[src/rtl/tdm_pkg.sv]
// tdm_pkg: shared definitions for the TDM serializer (p2tdm) and deserializer
// (tdm2p).
//   FRAME_BITS : default bits per TDM frame (power of two)
//   SLOT_BITS  : default bits per slot
//   BIT_CNT_W  : width of the in-frame bit counter
//   tdm_state_e: IDLE=0, RUN=1
package tdm_pkg;

  localparam int FRAME_BITS = 256;
  localparam int SLOT_BITS  = 32;
  localparam int BIT_CNT_W  = $clog2(FRAME_BITS);

  typedef enum logic {
    IDLE = 1'b0,
    RUN  = 1'b1
  } tdm_state_e;

endpackage

[src/rtl/p2tdm_frame_cnt.sv]
// tdmFrameCnt: in-frame bit counter with terminal-count decode.
//   clk, rst : clock, async active-high reset
//   clr      : restart the count at 0 (frame load or stop)
//   inc      : advance by one bit
//   tc       : count has reached FRAME_BITS-1 (last bit of the frame)
module tdmFrameCnt #(
  parameter int FRAME_BITS = tdm_pkg::FRAME_BITS
) (
  input  logic clk,
  input  logic rst,
  input  logic clr,
  input  logic inc,
  output logic tc
);

  localparam int CNT_W = $clog2(FRAME_BITS);

  logic [CNT_W-1:0] bitCnt;

  always_ff @(posedge clk or posedge rst) begin
    if (rst) begin
      bitCnt <= '0;
    end else if (clr) begin
      bitCnt <= '0;
    end else if (inc) begin
      bitCnt <= bitCnt + 1'b1;
    end
  end

  assign tc = (bitCnt == CNT_W'(FRAME_BITS - 1));

endmodule

[src/rtl/p2tdm.sv]
// p2tdm: parallel-to-TDM serializer with a one-frame holding buffer.
// Frames arrive as one-cycle strobes and are shifted out MSB-first, one bit
// per bitEn strobe, with tdmFsync marking the first bit of every frame.
//   clk, rst        : clock, async active-high reset
//   en              : transmit enable, only acted on at frame boundaries
//   bitEn           : one-clk strobe per TDM bit period
//   tdmPdataValidX  : frame strobe for tdmPdataX
//   tdmPdataX       : frame data, MSB sent first
//   tdmSdata        : serial data
//   tdmFsync        : first-bit marker
//   busy            : high while in RUN
//   underrun        : pulse, boundary reached with no frame available
//   overrun         : pulse, buffered frame overwritten before being sent
//   underrunCnt     : saturating underrun count (only with P2TDM_UNDERRUN_CNT_EN)
// Build option: define P2TDM_UNDERRUN_CNT_EN to add the underrunCnt output.
//
// state | meaning
// IDLE  | not transmitting, outputs 0, waiting for en and a frame
// RUN   | shifting a frame out, reloading at every frame boundary
module p2tdm #(
  parameter int FRAME_BITS = tdm_pkg::FRAME_BITS,
  parameter int SLOT_BITS  = tdm_pkg::SLOT_BITS
) (
  input  logic                  clk,
  input  logic                  rst,
  input  logic                  en,
  input  logic                  bitEn,
  input  logic                  tdmPdataValidX,
  input  logic [FRAME_BITS-1:0] tdmPdataX,
  output logic                  tdmSdata,
  output logic                  tdmFsync,
  output logic                  busy,
  output logic                  underrun,
  output logic                  overrun
`ifdef P2TDM_UNDERRUN_CNT_EN
  ,
  output logic [15:0]           underrunCnt
`endif
);

  import tdm_pkg::*;

  if (((FRAME_BITS & (FRAME_BITS - 1)) != 0) || ((FRAME_BITS % SLOT_BITS) != 0)) begin : g_bad_cfg
    $error("p2tdm: FRAME_BITS must be a power of two and a multiple of SLOT_BITS");
  end

  tdm_state_e            state;
  logic [FRAME_BITS-1:0] holdReg;
  logic [FRAME_BITS-1:0] shiftReg;
  logic [FRAME_BITS-1:0] srcFrame;
  logic                  holdFull;
  logic                  bitTc;
  logic                  bnd;
  logic                  stop;
  logic                  load;
  logic                  srcHold;
  logic                  srcByp;
  logic                  srcZero;
  logic                  store;
  logic                  ovrEvt;

  always_comb begin
    bnd      = bitEn & (((state == IDLE) & en & (holdFull | tdmPdataValidX)) |
                        ((state == RUN) & bitTc));
    stop     = bnd & (state == RUN) & ~en;
    load     = bnd & ~stop;
    srcHold  = load & holdFull;
    srcByp   = load & ~holdFull & tdmPdataValidX;
    srcZero  = load & ~holdFull & ~tdmPdataValidX;
    srcFrame = holdFull ? holdReg : (tdmPdataValidX ? tdmPdataX : '0);
    // A strobe that did not go straight to the shifter lands in the buffer;
    // it only overruns if the old buffered frame was not just consumed.
    store    = tdmPdataValidX & ~srcByp;
    ovrEvt   = store & holdFull & ~srcHold;
  end

  tdmFrameCnt #(.FRAME_BITS(FRAME_BITS)) u_frame_cnt (
    .clk (clk),
    .rst (rst),
    .clr (load | stop),
    .inc (bitEn & (state == RUN) & ~bnd),
    .tc  (bitTc)
  );

  always_ff @(posedge clk or posedge rst) begin
    if (rst) begin
      state    <= IDLE;
      holdReg  <= '0;
      holdFull <= 1'b0;
      shiftReg <= '0;
      tdmSdata <= 1'b0;
      tdmFsync <= 1'b0;
      underrun <= 1'b0;
      overrun  <= 1'b0;
    end else begin
      underrun <= srcZero;
      overrun  <= ovrEvt;

      if (stop) begin
        state    <= IDLE;
        tdmSdata <= 1'b0;
        tdmFsync <= 1'b0;
      end else if (load) begin
        state    <= RUN;
        shiftReg <= srcFrame;
        tdmSdata <= srcFrame[FRAME_BITS-1];
        tdmFsync <= 1'b1;
      end else if (bitEn && (state == RUN)) begin
        // shiftReg[MSB] is the bit currently on the line, so the next one is MSB-1
        shiftReg <= shiftReg << 1;
        tdmSdata <= shiftReg[FRAME_BITS-2];
        tdmFsync <= 1'b0;
      end

      if (store) begin
        holdReg  <= tdmPdataX;
        holdFull <= 1'b1;
      end else if (srcHold) begin
        holdFull <= 1'b0;
      end
    end
  end

  assign busy = (state == RUN);

`ifdef P2TDM_UNDERRUN_CNT_EN
  always_ff @(posedge clk or posedge rst) begin
    if (rst) begin
      underrunCnt <= '0;
    end else if (srcZero && (underrunCnt != 16'hFFFF)) begin
      underrunCnt <= underrunCnt + 16'd1;
    end
  end
`endif

endmodule
[config.mk]
export PLATFORM = asap7
export DESIGN_NAME = p2tdm
export DESIGN_NICKNAME = d
export VERILOG_FILES = /design/src/rtl/tdm_pkg.sv /design/src/rtl/p2tdm_frame_cnt.sv /design/src/rtl/p2tdm.sv
export SDC_FILE = /design/constraint.sdc
export NUM_CORES = 1
export LEC_CHECK = 0
export CORE_ASPECT_RATIO = 1.2
export CORE_UTILIZATION = 50
export CORNER = BC
export CTS_CLUSTER_SIZE = 28
export DETAILED_ROUTE_END_ITERATION = 6
export DONT_BUFFER_PORTS = 1
export GPL_ROUTABILITY_DRIVEN = 0
export HOLD_SLACK_MARGIN = 12.0
export PLACE_DENSITY = 0.66
export SETUP_SLACK_MARGIN = 40.0
export SLEW_MARGIN = 20
export SYNTH_ARGS = -nofsm -noshare
export SYNTH_HDL_FRONTEND = slang
export SYNTH_SLANG_ARGS = --single-unit
[constraint.sdc]
# times in ps, capacitances in fF
create_clock -name clk -period 1100 [get_ports clk]
set_clock_uncertainty 20 [all_clocks]
set_input_delay 55 -clock clk [delete_from_list [all_inputs] [get_ports clk]]
set_output_delay 55 -clock clk [all_outputs]
set_load 1 [all_outputs]
# After elaboration in Yosys (flattened, before gate mapping)
# Index checks and enable logic that the tools add are counted.
[op_classes]
add_sub_neg = 1
eq_ne = 1
n_mux = 16
n_bitwise = 27
n_reduce_logical = 7
[ops]
columns = ["op", "count"]
rows = [
  ["256-bit two-way mux", 2],
  ["255-bit two-way mux", 2],
  ["1-bit AND", 16],
  ["8-bit two-way mux", 2],
  ["1-bit two-way mux", 10],
  ["8-bit by 1-bit adder with 8-bit output (second input constant)", 1],
  ["8-bit == test (second input constant)", 1],
  ["1-bit inverter", 8],
  ["2-bit nonzero test", 4],
  ["1-bit bitwise OR", 3],
  ["3-bit nonzero test", 1],
  ["2-bit AND reduction", 1],
  ["1-bit logical AND", 1],
]
[word_totals]
regBits = 525
input_bits = 261
output_inout_bits = 5
wordCells = 61

# Longest topological paths before layout
# Gate-level depths: netlist of run 1.
[logic_depth]
ltp_word = 15
depth_mapped = 9
mapped_depth_nobuf = 5

# Cells and area by module
# From an unflattened synthesis of run 1, not the netlist that was laid out.
[unflattened]
hier_cells = 2891
hier_area_um2 = 413.401
[by_module_without_submodules]
columns = ["mod", "n_inst", "cells_each", "area_each_um2", "seq_area_each_um2"]
rows = [
  ["p2tdm", 1, 2852, 407.307, 195.984],
  ["tdmFrameCnt", 1, 39, 6.094, 3.033],
]

# Worst setup path after synthesis of run 1
# No wires, ideal clock.
[synth_path]
path_type = "input to register"
startpoint = "in bitEn"
endpoint = "reg shiftReg[249]"
setup_time_ps = 14.8
arrival_ps = 218.8
required_time_ps = 1065.2
slack_ps = 846.4
stages = 9
n_path_buf = 4
path_cell_list = "BUFx3 -> INVx1 -> OR4x1 -> OA221x2 -> BUFx3 -> BUFx3 -> BUFx3 -> NOR2x1 -> AO21x1"
[synth_between]
elab_chain_len = 7
word_cells_on_any_way = 9
cone_classes = "mux: 1; bitwise: 5; reduce/logical: 3"
[synth_rtl]
columns = ["item", "line", "source"]
rows = [
  ["start, declared", "p2tdm.sv:27", "input logic bitEn,"],
  ["1-bit AND", "p2tdm.sv:63", "bnd = bitEn & (((state == IDLE) & en & (holdFull | tdmPdataValidX)) |"],
  ["1-bit AND (2 in a row)", "p2tdm.sv:65", "stop = bnd & (state == RUN) & ~en;"],
  ["1-bit inverter (no line)", "n/a", ""],
  ["1-bit AND", "p2tdm.sv:66", "load = bnd & ~stop;"],
  ["2-bit nonzero test (no line)", "n/a", ""],
  ["2-bit AND reduction (no line)", "n/a", ""],
  ["end signal, assigned", "p2tdm.sv:105", "shiftReg <= srcFrame;"],
  ["end signal, assigned", "p2tdm.sv:110", "shiftReg <= shiftReg << 1;"],
  ["end, declared", "p2tdm.sv:49", "logic [FRAME_BITS-1:0] shiftReg;"],
]
# Parallel ways exist; a longest one is shown, timed or not.
# A chain may end at the register's enable or synchronous reset.

# Final worst setup path of run 1
[layout_path]
startpoint = "reg holdFull"
endpoint = "reg shiftReg[171]"
[layout_between]
elab_chain_len = 10
word_cells_on_any_way = 12
cone_classes = "mux: 2; bitwise: 8; reduce/logical: 2"
[layout_rtl]
columns = ["item", "line", "source"]
rows = [
  ["start, declared", "p2tdm.sv:51", "logic holdFull;"],
  ["start signal, assigned", "p2tdm.sv:89", "holdFull <= 1'b0;"],
  ["start signal, assigned", "p2tdm.sv:117", "holdFull <= 1'b1;"],
  ["start signal, assigned", "p2tdm.sv:119", "holdFull <= 1'b0;"],
  ["1-bit bitwise OR", "p2tdm.sv:63", ""],
  ["1-bit AND", "p2tdm.sv:63", ""],
  ["1-bit bitwise OR", "p2tdm.sv:63", ""],
  ["1-bit AND", "p2tdm.sv:63", ""],
  ["1-bit AND (2 in a row)", "p2tdm.sv:65", ""],
  ["1-bit inverter (no line)", "n/a", ""],
  ["1-bit AND", "p2tdm.sv:66", ""],
  ["2-bit nonzero test (no line)", "n/a", ""],
  ["2-bit AND reduction (no line)", "n/a", ""],
]
# Parallel ways exist; a longest one is shown, timed or not.

==> flow_summary.yaml, run 1 <==
worst_hold_path:
  hold_path_class: "input pin to register"
  hp-start: "tdmPdataX[76]"
clock_tree:
  cts_tree: "done"
  clk_latency_ps: 81
  cts_buffer_depth: 3
  clk_pin_slew_ps: 19
  clock_sinks: 525
  htreeDepth: 1
  cts_root_buf: "BUFx8"
  cts_made_buffers: 28
pwr:
  seqPwrFrac: 0.391
  ir_drop_mv: 3.38
  p_int_mw: 1.76
  total_power_mw: 2.75
  powerDensity_nw_per_um2: 4950
  p_sw_frac: 0.358
  switchingPower_uw: 983
  leakage_nw: 264
  pwr-share-comb: 0.408
  power.share.clock: 0.201
run_status:
  violations: "slew limit"
  outcome: "finished, violations left"
floorplan:
  initial_core_util: 0.503
  coreArea_um2: 862
  die_h_um: 34.3
  io_pins: 266
  die_area_um2: 990
  die_w_um: 28.9
  rows: 119
cells_and_area:
  final_cell_mix: "1309 x BUFx2, 525 x DFFASRHQNx1, 525 x TIEHIx1, 520 x INVx1, 515 x AO21x1"
  multiInputGateArea_um2: 187
  diodes: 0
  final_common_cell: "BUFx2"
  area_delta_synth_final_pct: 27.9
  regArea_um2: 199
  fillers: 4079
  fin_nets: 5043
  final_cells: 5102
  utilization: 0.644
  fin_area_um2: 555
  drive_gt1_frac: 0.401
timing:
  setup-tns-final_ps: 0
  min_period_ps: 660
  slew_headroom: -0.679
  rsz0062_at_grt: "no"
  setup_viol_count_final: 0
  setup_slack_ps: 440
  fmax_mhz: 1510
  hold_slack_ps: 14.6
  worst_slew_pin_slew_ps: 537
  finalHoldViolCount: 0
  fin_crit_sh: 0.600
  maxSlewViolCount: 327
logic_synthesis:
  syn_area_per_cell_um2: 0.136
  ys_async_sr_fraction: 1.00
  synth_cell_types: 29
  yosysSeqAreaShare: 0.459
  ys_warn_count: 1
  syn_area_um2: 434
  ys.flop_type: "DFFASRHQNx1"
  ys_seq_elements: 525
  synthCells: 3197
global_route:
  grt_max_degree: 234
  grt.overflow.total: 0
  track_usage: 0.118
  grt_pass1_vias: 31437
  grt_pass1_wl_mm: 15.9
place:
  post-dp-hpwl_mm: 5.43
  dp_cells: 3736
  io_buffers: 0
  placed_cell_area_um2: 445
  post-place-ws_ps: 576
critical_path:
  cp_slowest_stage_delay_ps: 81
  cp-start-kind: "register"
  crit_slowest_cell: "BUFx6f"
  crit_path_frequent_cell: "BUFx6f"
  r2r_start: "holdFull"
  cp_cell_sequence: "BUFx6f -> BUFx6f -> BUFx16f -> BUFx3 -> OA211x2 -> AOI22x1 -> AO21x1"
  path_class: "register to register"
  required_ps: 1144
  path_buf_inv: 4
  worstSetupEndpointType: "register"
  startpoint: "holdFull"
  critical_path.top_delay_family: "buffers and inverters"
  worst_ep_arrival_time_ps: 704
  path_max_fanout: 133
flow_run:
  cap_violations: 0
drt:
  post_drt_wl_per_cell_um: 2.12
  drtPass1Iterations: 6
  ant_nets: 0
  drt_iter0_markers: 1046
  drcViolationCount: 0
  vias_per_cell: 7.21
  num_vias: 36772
  drt-total-wl_mm: 10.8
## cell usage after synthesis (all sizes together), types with 2 or more instances
cell type | count | area, um2
DFFASRHQN | 525 | 199
INV | 521 | 22.8
AO21 | 515 | 45.1
BUF | 315 | 24.7
AND3 | 261 | 22.8
OA21 | 257 | 26.2
OA211 | 255 | 29.7
AOI22 | 254 | 37.0
NOR2 | 254 | 22.2
NAND2 | 11 | 1.02
OR2 | 4 | 0.350
AND2 | 3 | 0.262
AO221 | 3 | 0.437
AOI21 | 3 | 0.350
OR3 | 3 | 0.262
OR4 | 3 | 0.306
OAI22 | 2 | 0.292
## layer usage
layer	up-vias	global-route usage	routed length, um
M7	-	0	0
M2	20115	0.280	3590
M1	13508	-	-
M5	0	0.0210	278
M6	0	0	0
M4	231	0.0228	1290
M3	2918	0.251	5630
## worst min-delay path, delay by kind of cell
kind | cells | cell delay [ps]
compound gates | 1 | 15
buf+inv | 5 | 60
## area by class of cell
cell class / instances / area share
tie: 525 / 0.0414
multi-input combinational: 1835 / 0.338
clock inverter: 10 / 0.00147
inverter: 521 / 0.0412
timing repair buffer: 1346 / 0.184
sequential: 525 / 0.359
clock buffer: 42 / 0.0200
tap: 298 / 0.0157
## sequential cells by signal (all words and copies together), names as in the netlist
| name | count |
|---|---|
| shiftReg | 255 |
| busy | 1 |
| u_frame_cnt.bitCnt | 8 |
| holdFull | 1 |
| holdReg | 256 |
| tdmFsync | 1 |
| overrun | 1 |
| tdmSdata | 1 |
| underrun | 1 |
## power by group through the flow
stage          Sequential (mW)  Combinational, mW  Clock [mW]
3_5_place_dp              1.09              0.952           0
6_report                  1.07               1.12       0.552
3_3_place_gp              1.08              0.941           0
2_1_floorplan             1.08              0.903           0
5_1_grt                   1.08               1.17       0.576
4_1_cts                   1.07               1.04       0.556
## kinds of logic (layout without fill, tap and decap cells)
| group | after synthesis | count (layout) | synth area share |
|---|---|---|---|
| xor gates and xnor gates | 1 | 1 | 0.000370 |
| AOI/OAI and AO/OA | 1292 | 1292 | 0.322 |
| and+or+nand+nor | 541 | 541 | 0.109 |
| DFF | 525 | 525 | 0.459 |
| buffers and inverters | 836 | 1919 | 0.109 |
| other | 1 | 525 | 0.000101 |
| adders and majority gates | 1 | 1 | 0.000302 |
## repair_timing
item                                   in CTS  in global routing
setup buffers                               0                  0
setup endpoints to repair                   0                  0
endpoints found under the hold margin     639                395
hold buffers                              759                549
## worst paths after layout
| path | to | slack [ps] | cells after the start |
|---|---|---|---|
| setup / recovery | shiftReg[171] | 440 | 7 |
| hold / removal | holdReg[76] | 15 | 6 |
| setup reg to reg | shiftReg[171] | 440 | 7 |
| hold reg to reg | u_frame_cnt.bitCnt[7] | 20 | 1 |
| max in group asynchronous | holdReg[207] | 910 | 6 |
| min in group asynchronous | shiftReg[88] | 24 | 6 |
Power figures use the tool's default switching activity.
==> run 2, diff against run 1 <==
==> constraint.sdc (replaced) <==
# times in ps, capacitances in fF
create_clock -name clk -period 540 [get_ports clk]
set_clock_uncertainty 20 [all_clocks]
set_input_delay 27 -clock clk [delete_from_list [all_inputs] [get_ports clk]]
set_output_delay 27 -clock clk [all_outputs]
set_load 1 [all_outputs]
==> run 2 against run 1 <==
Effect of this change:
- the run ends with hold timing unresolved
- final area up 5.6%
- fmax up 40%
- setup slack worse by 370 ps
- worst hold slack worse by 38 ps
- total power up 110%
- register-to-register slack worse by 370 ps
==> flow_summary.yaml, run 2 (synthesized netlist as in run 1, its figures left out) <==
floorplan:
  coreArea_um2: 862
  initial_core_util: 0.503
  rows: 119
  io_pins: 266
  die_w_um: 28.9
  die_h_um: 34.3
  die_area_um2: 990
worst_hold_path:
  hold_path_class: "input pin to register"
clock_tree:
  cts_root_buf: "BUFx8"
  clk_pin_slew_ps: 18
  cts_buffer_depth: 3
  cts_made_buffers: 29
  hold_buffers: 764
  cts_tree: "done"
  clock_sinks: 525
  cts_setup_buffers: 0
  htreeDepth: 1
  clk_latency_ps: 78
global_route:
  grt_max_degree: 518
  grt_pass1_vias: 31143
  grt.overflow.total: 0
  track_usage: 0.117
  grt_pass1_wl_mm: 15.7
cells_and_area:
  largest_register: "holdReg"
  fin_area_um2: 586
  area_delta_synth_final_pct: 35.0
  drive_gt1_frac: 0.448
  utilization: 0.679
  largest_reg_flops: 256
  largestRegisters: "holdReg x256, shiftReg x255, u_frame_cnt.bitCnt x8"
  fin_nets: 5453
  final_cell_mix: "1691 x BUFx2, 525 x DFFASRHQNx1, 525 x TIEHIx1, 520 x INVx1, 515 x AO21x1"
  diodes: 0
  final_common_cell: "BUFx2"
drt:
  drt-total-wl_mm: 11.4
  drtPass1Iterations: 5
  post_drt_wl_per_cell_um: 2.06
  ant_nets: 0
  top_layer: "M7"
  drcViolationCount: 0
  drt_iter0_markers: 1073
  num_vias: 38994
  m2Wirelength_mm: 3.71
  vias_per_cell: 7.07
  wl_m4_mm: 1.36
  dr_wl_m3_mm: 6.04
timing:
  hold_slack_ps: -23.7
  rsz0062_at_grt: "no"
  worst_slew_pin_slew_ps: 303
  min_period_ps: 472
  setup_viol_count_final: 0
  fmax_mhz: 2120
  finalHoldViolCount: 29
  maxSlewViolCount: 0
  setup-tns-final_ps: 0
  fin_crit_sh: 0.873
  slew_headroom: 0.0531
flow_run:
  cap_violations: 0
place:
  placed_cell_area_um2: 448
  io_buffers: 0
  post-dp-hpwl_mm: 5.55
critical_path:
  required_ps: 582
  cp-start-kind: "register"
  worstSetupEndpointType: "register"
  worst_ep_arrival_time_ps: 514
  path_class: "register to register"
  path_max_fanout: 98
pwr:
  ir_drop_mv: 6.20
  leakage_nw: 289
  total_power_mw: 5.67
  powerDensity_nw_per_um2: 9680
run_status:
  outcome: "finished, violations left"
  violations: "hold timing"
run 2: metrics by stage:
step	cells	setup slack, ps
after global placement	3765	181
after detailed placement	3765	178
after global routing	5512	77.4
after CTS	4582	161
after floorplan	3721	161
final	5512	68.4
run 2: routing by layer:
metal  up-vias  GRT usage
M3        3189      0.248
M4         275     0.0216
M2       21198      0.279
M7           -          0
M1       14328          -
M5           2     0.0213
M6           2          0
run 2: path summary, 6_finish.rpt:
path / from / end / slack (ps) / cells past startpoint
max: holdFull / shiftReg[111] / 68 / 11
min: tdmPdataX[102] / holdReg[102] / -24 / 5
max reg2reg: holdFull / shiftReg[111] / 68 / 11
min reg2reg: u_frame_cnt.bitCnt[7] / u_frame_cnt.bitCnt[7] / 19 / 1
max in group asynchronous: rst / holdReg[111] / 390 / 6
min in group asynchronous: rst / holdReg[183] / 13 / 6
run 2: layout make-up:
type,instances,area [um2]
timing repair buffer,1755,133
clock inverter,12,1.56
fill,3819,276
sequential,525,199
clock buffer,41,10.5
multi-input combinational,1835,187
inverter,521,22.9
tap,298,8.69
tie,525,23.0
run 2: worst max-delay path, stage by stage, from the launching register on:
cell	delay, ps
DFFASRHQNx1	62
BUFx6f	21
BUFx16f	16
BUFx16f	38
BUFx6f	31
AND3x1	39
BUFx2	15
INVx1	5
BUFx2	13
OA211x2	27
AOI22x1	11
AO21x1	16
run 2: power by group:
group          internal [mW]  leakage (nW)  switching, mW  total [mW]
combinational           1.21           217           1.15        2.37
clock                  0.564          11.3          0.550        1.11
sequential              1.84          61.2          0.356        2.19
==> run 3, diff against run 2 <==
--- a/config.mk
+++ b/config.mk
@@ -14,6 +14,7 @@
 export GPL_ROUTABILITY_DRIVEN = 0
 export HOLD_SLACK_MARGIN = 12.0
 export PLACE_DENSITY = 0.66
+export REMOVE_ABC_BUFFERS = 1
 export SETUP_SLACK_MARGIN = 40.0
 export SLEW_MARGIN = 20
 export SYNTH_ARGS = -nofsm -noshare
==> run 3 against run 2 <==
Effect of this change:
- the flow still finishes with violations (hold timing)
- via count is 0.30% higher
- cell count hardly changed
- largest power group unchanged
- die area stayed put
- critical path depth is 2 higher
- clock power hardly changed
- count of clock-buffer cells in the layout is 2 lower
- routed wire length is 1.8% higher
==> flow_summary.yaml, run 3 (synthesized netlist as in run 1, its figures left out) <==
floorplan:
  die_w_um: 28.9
  io_pins: 266
  coreArea_um2: 862
  die_h_um: 34.3
  initial_core_util: 0.503
  rows: 119
  die_area_um2: 990
run_status:
  violations: "hold timing"
  outcome: "finished, violations left"
cells_and_area:
  fin_nets: 5452
  multiInputGateArea_um2: 187
  final_cells: 5509
  regArea_um2: 199
  largestRegisters: "holdReg x256, shiftReg x255, u_frame_cnt.bitCnt x8"
  final_common_cell: "BUFx2"
  largest_reg_flops: 256
  drive_gt1_frac: 0.448
  diodes: 0
  area_delta_synth_final_pct: 34.7
  final_cell_mix: "1688 x BUFx2, 525 x DFFASRHQNx1, 525 x TIEHIx1, 520 x INVx1, 515 x AO21x1"
  largest_register: "holdReg"
  fillers: 3912
timing:
  worst_slew_pin_slew_ps: 306
  finalHoldViolCount: 74
  fmax_mhz: 1910
  setup_viol_count_final: 0
  fin_crit_sh: 0.972
  rsz0062_at_grt: "no"
  hold_slack_ps: -22.9
  setup-tns-final_ps: 0
  maxSlewViolCount: 0
  min_period_ps: 525
  slew_headroom: 0.0425
clock_tree:
  cts_tree: "done"
  clock_sinks: 525
  clk_latency_ps: 82
  cts_buffer_depth: 3
  clk_pin_slew_ps: 16
  htreeDepth: 1
  cts_root_buf: "BUFx8"
  cts_made_buffers: 28
  hold_buffers: 766
  cts_setup_buffers: 0
critical_path:
  required_ps: 580
  critical_path.top_delay_family: "buffers and inverters"
  cp_slowest_stage_delay_ps: 55
  path_buf_inv: 9
  timing.critical_path.depth: 13
  crit_slowest_cell: "BUFx24"
  cp_cell_sequence: "BUFx8 -> BUFx16f -> BUFx24 -> BUFx24 -> INVx1 -> AO21x1 -> AO221x2 -> BUFx6f -> AO21x1 -> OA21x2 -> BUFx2 -> BUFx2 -> BUFx2"
  worstSetupEndpointType: "register"
  reg2reg_slack_ps: 109
  crit_path_frequent_cell: "BUFx2"
  worstRegToRegCells: 9
  path_max_fanout: 132
  path_class: "input pin to register"
  cp-start-kind: "input pin"
  worst_ep_arrival_time_ps: 565
worst_hold_path:
  hold_path_class: "input pin to register"
  whs_path_depth: 5
drt:
  vias_per_cell: 7.10
  post_drt_wl_per_cell_um: 2.10
  drtPass1Iterations: 4
  drcViolationCount: 0
  num_vias: 39110
  drt-total-wl_mm: 11.6
  ant_nets: 0
  drt_iter0_markers: 1073
pwr:
  total_power_mw: 5.65
  ir_drop_mv: 5.80
  leakage_nw: 287
  powerDensity_nw_per_um2: 9660
global_route:
  grt_max_degree: 183
  track_usage: 0.119
  grt_pass1_wl_mm: 15.9
  grt_pass1_vias: 31144
  grt.overflow.total: 0
place:
  dp_cells: 3770
  io_buffers: 0
  post-dp-hpwl_mm: 5.80
flow_run:
  cap_violations: 0
## run 3: cell count changes in the layout (fill, tap and decap cells not counted), sizes merged
cell	previous run	this run
BUF	1796	1794
CKINVDC	2	0
INV	531	532
## run 3: cell type report
| cell class | count | share of cell area |
|---|---|---|
| clock buffers | 39 | 0.0179 |
| clock inverters | 11 | 0.00165 |
| inverters | 521 | 0.0390 |
| multi-input cells | 1835 | 0.321 |
| flip-flops and latches | 525 | 0.340 |
| well taps | 298 | 0.0149 |
| tie cells | 525 | 0.0393 |
| repair buffers | 1755 | 0.226 |
## run 3: per-layer routing
layer,up-vias,wire (um),part of all wire,global-route usage
M6,0,0,0,0
M4,246,1430,0.12,0.0194
M1,14324,-,-,-
M2,21204,3820,0.33,0.293
M5,2,296,0.026,0.0228
M3,3334,6040,0.52,0.247
M7,-,0,0,0
## run 3: through the flow
| stage | util | setup WS (ps) | area, um2 |
|---|---|---|---|
| finish | 0.678 | 15.3 | 585 |
| global route | 0.678 | 16.0 | 585 |
| CTS | 0.599 | 167 | 516 |
| detailed placement | 0.521 | 150 | 449 |
| global placement | 0.521 | 144 | 449 |
| floorplan | - | -1503 | 432 |
## run 3: path summary, 6_finish.rpt
check | endpoint | startpoint
worst min-delay path | holdReg[60] | tdmPdataX[60]
min in group asynchronous | shiftReg[43] | rst
worst max register to register | shiftReg[58] | holdFull
worst min register to register | u_frame_cnt.bitCnt[7] | u_frame_cnt.bitCnt[7]
worst max-delay path | holdReg[65] | tdmPdataValidX
max in group asynchronous | holdReg[6] | rst
## run 3: power by group
part	internal (mW)	switching, mW
Combinational	1.20	1.16
Sequential	1.83	0.356
Clock	0.559	0.540
## run 3: tightest hold or removal path, cell delays in order
cell,delay (ps)
BUFx2,10
BUFx2,12
BUFx2,13
OA21x2,16
BUFx2,12
